==> src/rtl/bus_demux_1to8_pkg.sv <==
// Shared definitions for the 1-to-8 peripheral bus demultiplexer:
// FSM state encoding and target-count constants.
package bus_demux_1to8_pkg;

   localparam int NUM_TARGETS = 8;
   localparam int IDX_W       = 3;

   typedef enum logic [1:0] {
      ST_IDLE   = 2'd0,
      ST_ACCESS = 2'd1,
      ST_DONE   = 2'd2
   } state_e;

endpackage

==> src/rtl/bus_demux_1to8_decoder.sv <==
// Combinational 3-to-8 one-hot decoder; the parent registers the result
// into its target-select output.
module decoder_3to8
   import bus_demux_1to8_pkg::*;
(
   input  logic [IDX_W-1:0]       i_idx,
   output logic [NUM_TARGETS-1:0] o_onehot
);

   // Index to one-hot target select
   always_comb begin
      o_onehot = 8'h00;
      case (i_idx)
         3'd0:    o_onehot = 8'h01;
         3'd1:    o_onehot = 8'h02;
         3'd2:    o_onehot = 8'h04;
         3'd3:    o_onehot = 8'h08;
         3'd4:    o_onehot = 8'h10;
         3'd5:    o_onehot = 8'h20;
         3'd6:    o_onehot = 8'h40;
         3'd7:    o_onehot = 8'h80;
         default: o_onehot = 8'h00;
      endcase
   end

endmodule

==> src/rtl/bus_demux_1to8.sv <==
// Routes one initiator request to one of 8 peripheral targets, collects the
// selected target's read data, and errors out if the target never answers.
module bus_demux_1to8
   import bus_demux_1to8_pkg::*;
#(
   parameter int DATA_W  = 32,
   parameter int ADDR_W  = 32,
   parameter int SEL_LSB = 28,
   parameter int TIMEOUT = 15
) (
   input  logic                          CLK,
   input  logic                          RST,
   input  logic                          M_VALID,
   input  logic                          M_WE,
   input  logic [ADDR_W-1:0]             M_ADDR,
   input  logic [DATA_W-1:0]             M_WDATA,
   output logic                          M_READY,
   output logic [DATA_W-1:0]             M_RDATA,
   output logic                          M_ERR,
   output logic [NUM_TARGETS-1:0]        S_SEL,
   output logic                          S_WE,
   output logic [ADDR_W-1:0]             S_ADDR,
   output logic [DATA_W-1:0]             S_WDATA,
   input  logic [NUM_TARGETS*DATA_W-1:0] S_RDATA,
   input  logic [NUM_TARGETS-1:0]        S_READY
);

   localparam int CNT_W = $clog2(TIMEOUT + 1);
   localparam logic [CNT_W-1:0] CNT_LAST = CNT_W'(TIMEOUT - 1);
   localparam logic [CNT_W-1:0] CNT_ONE  = CNT_W'(1);

   state_e                   r_state;
   logic [CNT_W-1:0]         r_cnt;
   logic [IDX_W-1:0]         r_idx;

   logic [IDX_W-1:0]         w_idx;
   logic [NUM_TARGETS-1:0]   w_onehot;
   logic [DATA_W-1:0]        w_rdata_sel;
   logic                     w_tgt_ready;

   assign w_idx       = M_ADDR[SEL_LSB+IDX_W-1:SEL_LSB];
   assign w_rdata_sel = S_RDATA[r_idx*DATA_W +: DATA_W];
   // Only the latched target's ready is honoured; others are ignored
   assign w_tgt_ready = S_READY[r_idx];

   decoder_3to8 u_decoder (
      .i_idx    (w_idx),
      .o_onehot (w_onehot)
   );

   // Transaction FSM with registered request, response and timeout counter
   always_ff @(posedge CLK or negedge RST) begin
      if (!RST) begin
         r_state <= ST_IDLE;
         r_cnt   <= {CNT_W{1'b0}};
         r_idx   <= {IDX_W{1'b0}};
         M_READY <= 1'b0;
         M_RDATA <= {DATA_W{1'b0}};
         M_ERR   <= 1'b0;
         S_SEL   <= {NUM_TARGETS{1'b0}};
         S_WE    <= 1'b0;
         S_ADDR  <= {ADDR_W{1'b0}};
         S_WDATA <= {DATA_W{1'b0}};
      end else begin
         case (r_state)
            ST_IDLE: begin
               M_READY <= 1'b0;
               M_RDATA <= {DATA_W{1'b0}};
               M_ERR   <= 1'b0;
               if (M_VALID) begin
                  S_WE    <= M_WE;
                  S_ADDR  <= M_ADDR;
                  S_WDATA <= M_WDATA;
                  S_SEL   <= w_onehot;
                  r_idx   <= w_idx;
                  r_cnt   <= {CNT_W{1'b0}};
                  r_state <= ST_ACCESS;
               end else begin
                  r_state <= ST_IDLE;
               end
            end

            ST_ACCESS: begin
               // Ready is checked before the timeout so a same-cycle answer wins
               if (w_tgt_ready) begin
                  M_RDATA <= S_WE ? {DATA_W{1'b0}} : w_rdata_sel;
                  M_ERR   <= 1'b0;
                  M_READY <= 1'b1;
                  S_SEL   <= {NUM_TARGETS{1'b0}};
                  r_state <= ST_DONE;
               end else if (r_cnt == CNT_LAST) begin
                  M_RDATA <= {DATA_W{1'b0}};
                  M_ERR   <= 1'b1;
                  M_READY <= 1'b1;
                  S_SEL   <= {NUM_TARGETS{1'b0}};
                  r_state <= ST_DONE;
               end else begin
                  r_cnt   <= r_cnt + CNT_ONE;
                  r_state <= ST_ACCESS;
               end
            end

            ST_DONE: begin
               M_READY <= 1'b0;
               M_RDATA <= {DATA_W{1'b0}};
               M_ERR   <= 1'b0;
               r_state <= ST_IDLE;
            end

            default: begin
               M_READY <= 1'b0;
               M_RDATA <= {DATA_W{1'b0}};
               M_ERR   <= 1'b0;
               S_SEL   <= {NUM_TARGETS{1'b0}};
               r_state <= ST_IDLE;
            end
         endcase
      end
   end

endmodule

==> config.mk <==
export PLATFORM = ihp-sg13g2
export DESIGN_NAME = bus_demux_1to8
export DESIGN_NICKNAME = d
export VERILOG_FILES = /design/src/rtl/bus_demux_1to8_pkg.sv /design/src/rtl/bus_demux_1to8_decoder.sv /design/src/rtl/bus_demux_1to8.sv
export SDC_FILE = /design/constraint.sdc
export NUM_CORES = 1
export LEC_CHECK = 0
export BUFFER_PORTS_ARGS = -buffer_cell sg13g2_buf_2
export CORE_ASPECT_RATIO = 1.75
export CORE_MARGIN = 20
export CORE_UTILIZATION = 49
export DETAILED_ROUTE_END_ITERATION = 10
export GPL_TIMING_DRIVEN = 0
export PLACE_DENSITY_LB_ADDON = 0.3
export SLEW_MARGIN = 20
export SYNTH_ARGS = -nofsm -noshare
export SYNTH_HDL_FRONTEND = slang
export SYNTH_SLANG_ARGS = --single-unit
==> constraint.sdc <==
create_clock -name CLK -period 2.11 [get_ports CLK]
set_input_delay 0.422 -clock CLK [delete_from_list [all_inputs] [get_ports CLK]]
set_output_delay 0.422 -clock CLK [all_outputs]
set_load 0.05 [all_outputs]
==> flow_summary.json, run 1 <==
{
  "outcome": "finished with violations",
  "violations": "max-fanout violations",
  "core_area_um2": 23300,
  "syn_avg_cell_area_um2": 24.2,
  "slew-limit-headroom_pct": 80.8,
  "clk_latency_ns": 0.37,
  "dp_hpwl_mm": 33.1,
  "wl_per_cell_um": 38.7,
  "root_buffer": "buf_8",
  "tightestPinTransition_ns": 0.481,
  "clkPwrFrac_pct": 22.9,
  "cap_viol_max_count": 0,
  "drt-initial-drc-count": 452,
  "die_y_um": 244,
  "critPathLaunchType": "register",
  "synthDistinctLibCells": 24,
  "clkSinkCount": 113,
  "htreeDepth": 5,
  "p_sw_share_pct": 32.9,
  "routed_wl_mm": 40.1,
  "cts-resized-gates": 0,
  "hold_class": "in -> reg",
  "wl_metal3_mm": 19.7,
  "pwr-share-comb_pct": 45.1,
  "multiInputGateArea_um2": 5430,
  "track_usage_pct": 13.9,
  "die_w_um": 156,
  "dieArea_um2": 38200,
  "yosys.area.top_type": "dfrbpq_1",
  "cts_tree": "done",
  "synth_simple_gate_area_share_pct": 5.52,
  "antenna_found_initial": 0,
  "crit_type": "reg -> reg",
  "ys.flop_type": "dfrbpq_1",
  "worst_ep_arrival_time_ns": 2.18,
  "yosysWarnings": 1,
  "synth_xor_xnor_area_share_pct": 0,
  "period_needed_ns": 1.95,
  "grt_overflow_total": 0,
  "synth_common_cells": "dfrbpq_1 (113), mux2_1 (100), mux4_1 (65)",
  "routed.top_layer": "Metal4",
  "area_growth_syn_to_layout_pct": 51.1,
  "fin_cells": 1036,
  "setup_viol": 0,
  "synth_top_area_share_pct": 47.6,
  "taps": 0,
  "seq_area_um2": 5540,
  "viasPerCell": 5.81,
  "initial_core_util_pct": 50.0,
  "num_rows": 53,
  "dr.pass1.iters": 4,
  "p_leak_uw": 0.524,
  "clock_skew_ns": 0.0105,
  "synth_compound_area_share_pct": 4.30,
  "critPathMaxFanout": 8,
  "grt_pass1_wl_mm": 55.1,
  "vias": 6023,
  "drc_errors": 0,
  "utilization_pct": 75.6,
  "cts_setup_buffers": 0,
  "io_pins": 439,
  "timing.hold.ws_ns": 0.253,
  "antenna_cells": 0,
  "final_hold_viol_count": 0,
  "drive_above_1_share_pct": 48.9,
  "worstPathRequired_ns": 2.34,
  "io_buffers": 438,
  "cts_hold_buf": 0,
  "numCtsBuffers": 49,
  "wl_metal2_mm": 19.2,
  "grt_pass1_vias": 6427,
  "nets": 1355,
  "fill_cells": 958,
  "cts_buffer_depth": 3,
  "wl_metal4_mm": 1.28,
  "place_congestion": 0.756,
  "synth.most_common_cell": "dfrbpq_1",
  "seq_power_share_pct": 32.0,
  "p_per_area_nw_per_um2": 787,
  "synth_nets": 812,
  "rsz0062_at_grt": "no",
  "ys_ff_latch": 113,
  "max_freq_mhz": 513,
  "synth_mux_area_share_pct": 36.9,
  "power.internal_uw": 9290,
  "slew_violations": 0,
  "place_inst": 972,
  "synthesis.area_um2": 11600,
  "drv_fanout": 1,
  "cts.clk_slew.worst_paths_ns": 0.02,
  "yosysSeqAreaShare_pct": 47.6,
  "ant_nets": 0,
  "ir_drop_mv": 12.2,
  "finalCritPeriodShare_pct": 92.4,
  "finalSetupTns_ns": 0,
  "ys_top_cells_by_area": "dfrbpq_1 (48%), mux4_1 (21%), mux2_1 (16%)",
  "power.net_switching_uw": 4550,
  "grt_max_degree": 17,
  "synthCells": 480,
  "crit_path_end_kind": "register",
  "synth_comb_area_leader": "multiplexers"
}
flip-flops by register name, indices dropped and copies added (netlist names), 2 cells and up:
signal	cells
S_ADDR	32
r_state	2
S_WDATA	32
S_SEL	8
M_RDATA	32
r_cnt	4
worst paths after layout:
| check | start | to | slack [ns] | cells after the start |
|---|---|---|---|---|
| max | S_ADDR[28]$_DFFE_PN0P_ | M_RDATA[15]$_DFFE_PN0P_ | 0.16 | 9 |
| min reg2reg | M_READY$_DFFE_PN0P_ | M_READY$_DFFE_PN0P_ | 0.29 | 2 |
| max reg2reg | S_ADDR[28]$_DFFE_PN0P_ | M_RDATA[15]$_DFFE_PN0P_ | 0.16 | 9 |
| min in group asynchronous | RST | S_ADDR[5]$_DFFE_PN0P_ | 0.48 | 2 |
| min | M_WE | S_WE$_DFFE_PN0P_ | 0.25 | 2 |
| max in group asynchronous | RST | S_WDATA[21]$_DFFE_PN0P_ | 0.89 | 5 |
final cells by class:
cell class / instances / share of cell area [%]
timing repair buffer: 492 / 24.8
sequential: 113 / 31.5
clock inverter: 15 / 0.464
buffer: 43 / 2.64
multi-input combinational: 287 / 30.9
inverter: 37 / 1.15
clock buffer: 49 / 8.55
critical path, stage by stage (launching register included):
cell and delay (ns):
dfrbpq_1 0.19, buf_2 0.12, buf_8 0.09, buf_1 0.22, buf_4 0.20, buf_1 0.40
mux4_1 0.35, mux2_1 0.12, nand3_1 0.06, o21ai_1 0.05
cell families (layout without fill, tap and decap cells):
kind of cell / Yosys count / in the layout
compound gates: 51 / 51
buf+inv: 80 / 636
flops: 113 / 113
mux: 165 / 165
simple gates: 71 / 71
power by group through the flow:
stage | combinational [µW] | sequential, µW | clock, µW
5_1_grt | 6530 | 4490 | 3290
4_1_cts | 6250 | 4430 | 3180
2_1_floorplan | 3100 | 5770 | 0
3_5_place_dp | 6190 | 4410 | 0
6_report | 6250 | 4430 | 3170
3_3_place_gp | 5930 | 4390 | 0
cell usage in the layout, fill, tap and decap left out, types with 5 or more instances in the layout:
master    count
and2_1        5
o21ai_1      37
buf_1        77
a21o_1       10
buf_2       445
dfrbpq_1    113
nand3_1      37
nor2_1        7
nor3_1        5
mux2_1      100
mux4_1       65
inv_1        52
buf_16       16
buf_8        38
buf_4         8
per-stage QoR:
step	instance area, µm²	total power [µW]	worst slack (ns)
floorplan	11600	8870	0.747
global route	17600	14300	0.0495
finish	17600	13800	0.160
global placement	15600	10300	0.0703
detailed placement	16000	10600	0.186
CTS	17600	13900	0.147
routing by layer:
layer / track usage [%] / vias up
Metal1: - / 3065
Metal2: 32.5 / 2803
Metal3: 23.4 / 155
Metal4: 0.541 / 0
Metal5: 0 / -
No activity file was read; power rests on OpenSTA's default activity.
==> run 2: changes to the inputs <==
Settings changed: CORE_UTILIZATION 49 to 35.
==> run 2 against run 1 <==
The run still ends with max-fanout violations unresolved. Clock power hardly changed. Hold slack about the same. Critical path type unchanged. Utilization is 22 points lower. Largest cell class unchanged. Cell count unchanged. Sequential cell count stayed put. Clock skew decreased by 0.00070 ns. Total power barely moved. Highest routed layer unchanged.
==> flow_summary.json, run 2 (synthesis results as in run 1) <==
{
  "rsz0062_at_grt": "no",
  "cpPeakStageDelay_ns": 0.37,
  "violations": "max-fanout violations",
  "core_area_um2": 32700,
  "clkSinkCount": 113,
  "final_cell_mix": "buf_2 (446), dfrbpq_1 (113), mux2_1 (100)",
  "antenna_cells": 0,
  "taps": 0,
  "clk_latency_ns": 0.36,
  "htreeDepth": 5,
  "dp_hpwl_mm": 34.6,
  "dieArea_um2": 50000,
  "die_y_um": 281,
  "drv_fanout": 1,
  "io_buffers": 438,
  "period_needed_ns": 1.93,
  "drive_above_1_share_pct": 49.0,
  "ant_nets": 0,
  "vias": 5973,
  "area_growth_syn_to_layout_pct": 51.2,
  "drc_errors": 0,
  "cap_viol_max_count": 0,
  "preCtsSetupSlack_ns": 0.0969,
  "nets": 1355,
  "power_uw": 13800,
  "die_w_um": 178,
  "critPathMaxFanout": 8,
  "p_per_area_nw_per_um2": 787,
  "worst_ep_arrival_time_ns": 2.17,
  "routed_wl_mm": 40.7,
  "critPathLaunchType": "register",
  "outcome": "finished with violations",
  "viasPerCell": 5.77,
  "wl_per_cell_um": 39.3,
  "cp_common_cell": "buf_1",
  "cts_buffer_depth": 3,
  "place_congestion": 0.689,
  "hold_class": "in -> reg",
  "tightestPinTransition_ns": 0.438,
  "root_buffer": "buf_8",
  "dr.pass1.iters": 4,
  "cts_setup_buffers": 0,
  "io_pins": 439,
  "grt_pass1_vias": 6567,
  "max_freq_mhz": 517,
  "top_regs": "M_RDATA: 32 flops, S_ADDR: 32 flops, S_WDATA: 32 flops",
  "grt_overflow_total": 0,
  "setup_viol": 0,
  "ir_drop_mv": 6.28,
  "crit_path_end_kind": "register",
  "grt_max_degree": 17,
  "numCtsBuffers": 49,
  "final_hold_viol_count": 0,
  "slew-limit-headroom_pct": 82.5,
  "track_usage_pct": 10.6,
  "num_rows": 63,
  "cts_tree": "done",
  "cts_hold_buf": 0,
  "finalCritPeriodShare_pct": 91.7,
  "cp_cell_sequence": "buf_2 -> buf_8 -> buf_1 -> buf_4 -> buf_1 -> mux4_1 -> mux2_1 -> nand3_1 -> o21ai_1",
  "setup_ws_ns": 0.175,
  "slew_violations": 0,
  "finalSetupTns_ns": 0,
  "p_leak_uw": 1.09,
  "grt_pass1_wl_mm": 56.4,
  "clock_skew_ns": 0.00979,
  "cp_slowest_cell": "buf_1",
  "crit_type": "reg -> reg",
  "drt-initial-drc-count": 233,
  "worstPathRequired_ns": 2.35,
  "final_common_cell": "buf_2",
  "fill_cells": 1786,
  "cts.clk_slew.worst_paths_ns": 0.02,
  "antenna_found_initial": 0,
  "initial_core_util_pct": 35.6
}
==> run 2: area by class of cell <==
| cell class | count | area [µm²] | area share, % |
|---|---|---|---|
| clock inverter | 15 | 81.6 | 0.464 |
| multi-input combinational | 287 | 5430 | 30.9 |
| buffer | 43 | 464 | 2.64 |
| timing repair buffer | 492 | 4370 | 24.8 |
| clock buffer | 49 | 1500 | 8.55 |
| inverter | 37 | 201 | 1.15 |
| sequential | 113 | 5540 | 31.5 |
==> run 2: worst paths after layout <==
path	startpoint	to	slack [ns]	depth (start not counted)
worst max-delay path	S_ADDR[28]$_DFFE_PN0P_	M_RDATA[15]$_DFFE_PN0P_	0.18	9
worst min-delay path	M_ADDR[12]	S_ADDR[12]$_DFFE_PN0P_	0.25	2
worst max register to register	S_ADDR[28]$_DFFE_PN0P_	M_RDATA[15]$_DFFE_PN0P_	0.18	9
worst min register to register	M_READY$_DFFE_PN0P_	M_READY$_DFFE_PN0P_	0.29	2
max in group asynchronous	RST	M_RDATA[17]$_DFFE_PN0P_	0.90	5
min in group asynchronous	RST	S_WDATA[9]$_DFFE_PN0P_	0.45	2
==> run 2: per-stage QoR <==
step	area [µm²]	util (%)	std cells	hold WS (ns)
final	17600	53.8	1036	0.253
after global routing	17600	53.8	1036	0.221
after CTS	17600	53.8	1036	0.231
after detailed placement	16000	48.9	972	0.284
after global placement	15600	47.7	918	0.281
after floorplan	11600	-	480	0.293
==> run 2: metal layers <==
| metal | GRT usage [%] | wire length, µm | up-vias |
|---|---|---|---|
| Metal3 | 18.7 | 20600 | 113 |
| Metal1 | - | - | 3071 |
| Metal4 | 0.459 | 1270 | 0 |
| Metal5 | 0 | 0 | - |
| Metal2 | 23.8 | 18800 | 2789 |
==> run 2: what timing repair did <==
action	in CTS	in global routing
endpoints found under the setup margin	0	1
resized for setup	0	1
hold endpoints to repair	0	0
==> run 2: worst max-delay path, delay by kind of cell (launching register included) <==
kind	cells	cell delay, ns
AND/OR/NAND/NOR	1	0.08
multiplexers	2	0.47
AO/OA/AOI/OAI	1	0.05
flip-flops	1	0.19
buffers and inverters	5	1.04
==> run 2: report_power, final <==
part	switching, µW	internal, µW
sequential	298	4120
clock	906	2260
combinational	3340	2910
total	4540	9290
==> run 3: changes to the inputs <==
Settings changed: CELL_PAD_IN_SITES_DETAIL_PLACEMENT from default to 1, CELL_PAD_IN_SITES_GLOBAL_PLACEMENT from default to 1, REMOVE_ABC_BUFFERS from default to 1.
==> run 3 against run 2 <==
The flow still finishes with violations (max-fanout violations). Sequential cell count unchanged. Clock-buffer cell count unchanged. Cell count shrank 1.4%. Final area fell by 1.4%. Utilization down 0.74 points. Non-clock buffer count down 15. Register-to-register slack gained 0.06 ns. Clock power hardly changed. First-iteration DRC count is 23% lower. Total power down 2.1%. Clock skew is 0.0029 ns lower. Largest cell class unchanged.
==> flow_summary.json, run 3 (synthesis results as in run 1) <==
{
  "outcome": "finished with violations",
  "violations": "max-fanout violations",
  "worst_ep_arrival_time_ns": 2.12,
  "cpPeakStageDelay_ns": 0.38,
  "cp_common_cell": "buf_1",
  "rrSetupSlack_ns": 0.24,
  "htreeDepth": 5,
  "p_per_area_nw_per_um2": 781,
  "drc_errors": 0,
  "slew-limit-headroom_pct": 82.9,
  "tightestPinTransition_ns": 0.428,
  "root_buffer": "buf_8",
  "crit_type": "reg -> reg",
  "hold_class": "in -> reg",
  "critical_path.top_delay_family": "buffers and inverters",
  "final_hold_viol_count": 0,
  "ant_nets": 0,
  "io_pins": 439,
  "initial_core_util_pct": 35.6,
  "multiInputGateArea_um2": 5430,
  "max_freq_mhz": 534,
  "numCtsBuffers": 49,
  "cp_cell_sequence": "buf_1 -> buf_1 -> buf_1 -> buf_1 -> mux4_1 -> mux2_1 -> nand3_1 -> o21ai_1",
  "wl_per_cell_um": 38.2,
  "utilization_pct": 53.1,
  "path_buf_inv": 4,
  "cap_viol_max_count": 0,
  "wl_metal3_mm": 20.3,
  "routed_wl_mm": 39.0,
  "wl_metal4_um": 395,
  "final_common_cell": "buf_2",
  "grt_pass1_wl_mm": 54.9,
  "cts_hold_buf": 0,
  "track_usage_pct": 10.2,
  "drive_above_1_share_pct": 48.2,
  "hold_path_depth": 2,
  "slew_violations": 0,
  "dieArea_um2": 50000,
  "finalSetupTns_ns": 0,
  "grt_pass1_vias": 6676,
  "ir_drop_mv": 9.54,
  "power_uw": 13500,
  "nets": 1340,
  "rsz0062_at_grt": "no",
  "p_leak_uw": 1.01,
  "final_cell_mix": "buf_2 (441), dfrbpq_1 (113), mux2_1 (100)",
  "cts_buffer_depth": 3,
  "core_area_um2": 32700,
  "routed.top_layer": "Metal4",
  "r2r_cells": 8,
  "setup_viol": 0,
  "r2r-start": "S_ADDR[28]$_DFFE_PN0P_",
  "crit_path_end_kind": "register",
  "grt_max_degree": 17,
  "viasPerCell": 5.60,
  "area_growth_syn_to_layout_pct": 49.1,
  "whs_endpoint": "S_WE$_DFFE_PN0P_",
  "worstPathRequired_ns": 2.35,
  "antenna_found_initial": 0,
  "grt_overflow_total": 0,
  "critPathLaunchType": "register",
  "die_y_um": 281,
  "clock_skew_ns": 0.00687,
  "cts.clk_slew.worst_paths_ns": 0.02,
  "cts_tree": "done",
  "critical_path_cell_count": 8,
  "taps": 0,
  "finalCritPeriodShare_pct": 88.7,
  "period_needed_ns": 1.87,
  "wl_metal2_mm": 18.2,
  "antenna_cells": 0,
  "num_rows": 63,
  "clk_latency_ns": 0.37,
  "fill_cells": 2120,
  "io_buffers": 438,
  "dr.pass1.iters": 4,
  "r2r_end": "M_RDATA[18]$_DFFE_PN0P_",
  "top_regs": "M_RDATA: 32 flops, S_ADDR: 32 flops, S_WDATA: 32 flops",
  "place_congestion": 0.665,
  "drv_fanout": 1,
  "die_w_um": 178,
  "seq_area_um2": 5540,
  "dp_hpwl_mm": 32.5,
  "vias": 5720,
  "clkSinkCount": 113,
  "drt-initial-drc-count": 180,
  "hold_path_startpoint": "M_WE",
  "critPathMaxFanout": 8,
  "cp_slowest_cell": "buf_1"
}
-- run 3: cell types whose count changed in the layout (fill, tap and decap cells not counted) --
| cell | change |
|---|---|
| buf_4 | -6 |
| buf_2 | -5 |
| buf_1 | +1 |
| buf_8 | -5 |
-- run 3: how the worst max path moves through the flow --
stage / from / to / slack [ns]
after floorplan: S_ADDR[28]$_DFFE_PN0P_ / r_cnt[0]$_DFFE_PN0P_ / -1.55
after global placement: S_ADDR[28]$_DFFE_PN0P_ / r_cnt[0]$_DFFE_PN0P_ / -2.42
after detailed placement: S_ADDR[30]$_DFFE_PN0P_ / M_RDATA[1]$_DFFE_PN0P_ / -0.07
after CTS: S_ADDR[30]$_DFFE_PN0P_ / M_RDATA[1]$_DFFE_PN0P_ / 0.03
after global routing: S_ADDR[30]$_DFFE_PN0P_ / M_RDATA[1]$_DFFE_PN0P_ / 0.02
final: S_ADDR[28]$_DFFE_PN0P_ / M_RDATA[18]$_DFFE_PN0P_ / 0.24
-- run 3: routing by layer --
layer / GRT usage, % / vias to the layer above
Metal1: - / 3043
Metal2: 22.2 / 2644
Metal3: 18.7 / 33
Metal4: 0.309 / 0
Metal5: 0 / -
-- run 3: metrics by stage --
stage / hold WS (ns) / worst slack (ns) / std cells / area (µm²)
global placement: 0.278 / -2.42 / 875 / 15100
finish: 0.246 / 0.237 / 1021 / 17300
CTS: 0.222 / 0.0283 / 1020 / 17300
detailed placement: 0.289 / -0.0678 / 956 / 15700
global route: 0.216 / 0.0175 / 1021 / 17300
floorplan: 0.293 / -1.55 / 437 / 11200
-- run 3: repair_timing --
item / in CTS / in global routing
setup buffers: 0 / 1
gates resized for setup: 2 / 4
pin swaps: 0 / 1
endpoints found under the setup margin: 21 / 21
-- run 3: power by group --
part | internal, µW | switching (µW)
combinational | 2760 | 3230
clock | 2260 | 878
sequential | 4120 | 292
-- run 3: area by class of cell --
class / count / area share (%)
Multi-Input combinational cell: 287 / 31.3
Clock buffer: 49 / 8.67
Inverter: 37 / 1.16
Sequential cell: 113 / 31.9
Clock inverter: 15 / 0.471
Timing Repair Buffer: 520 / 26.5
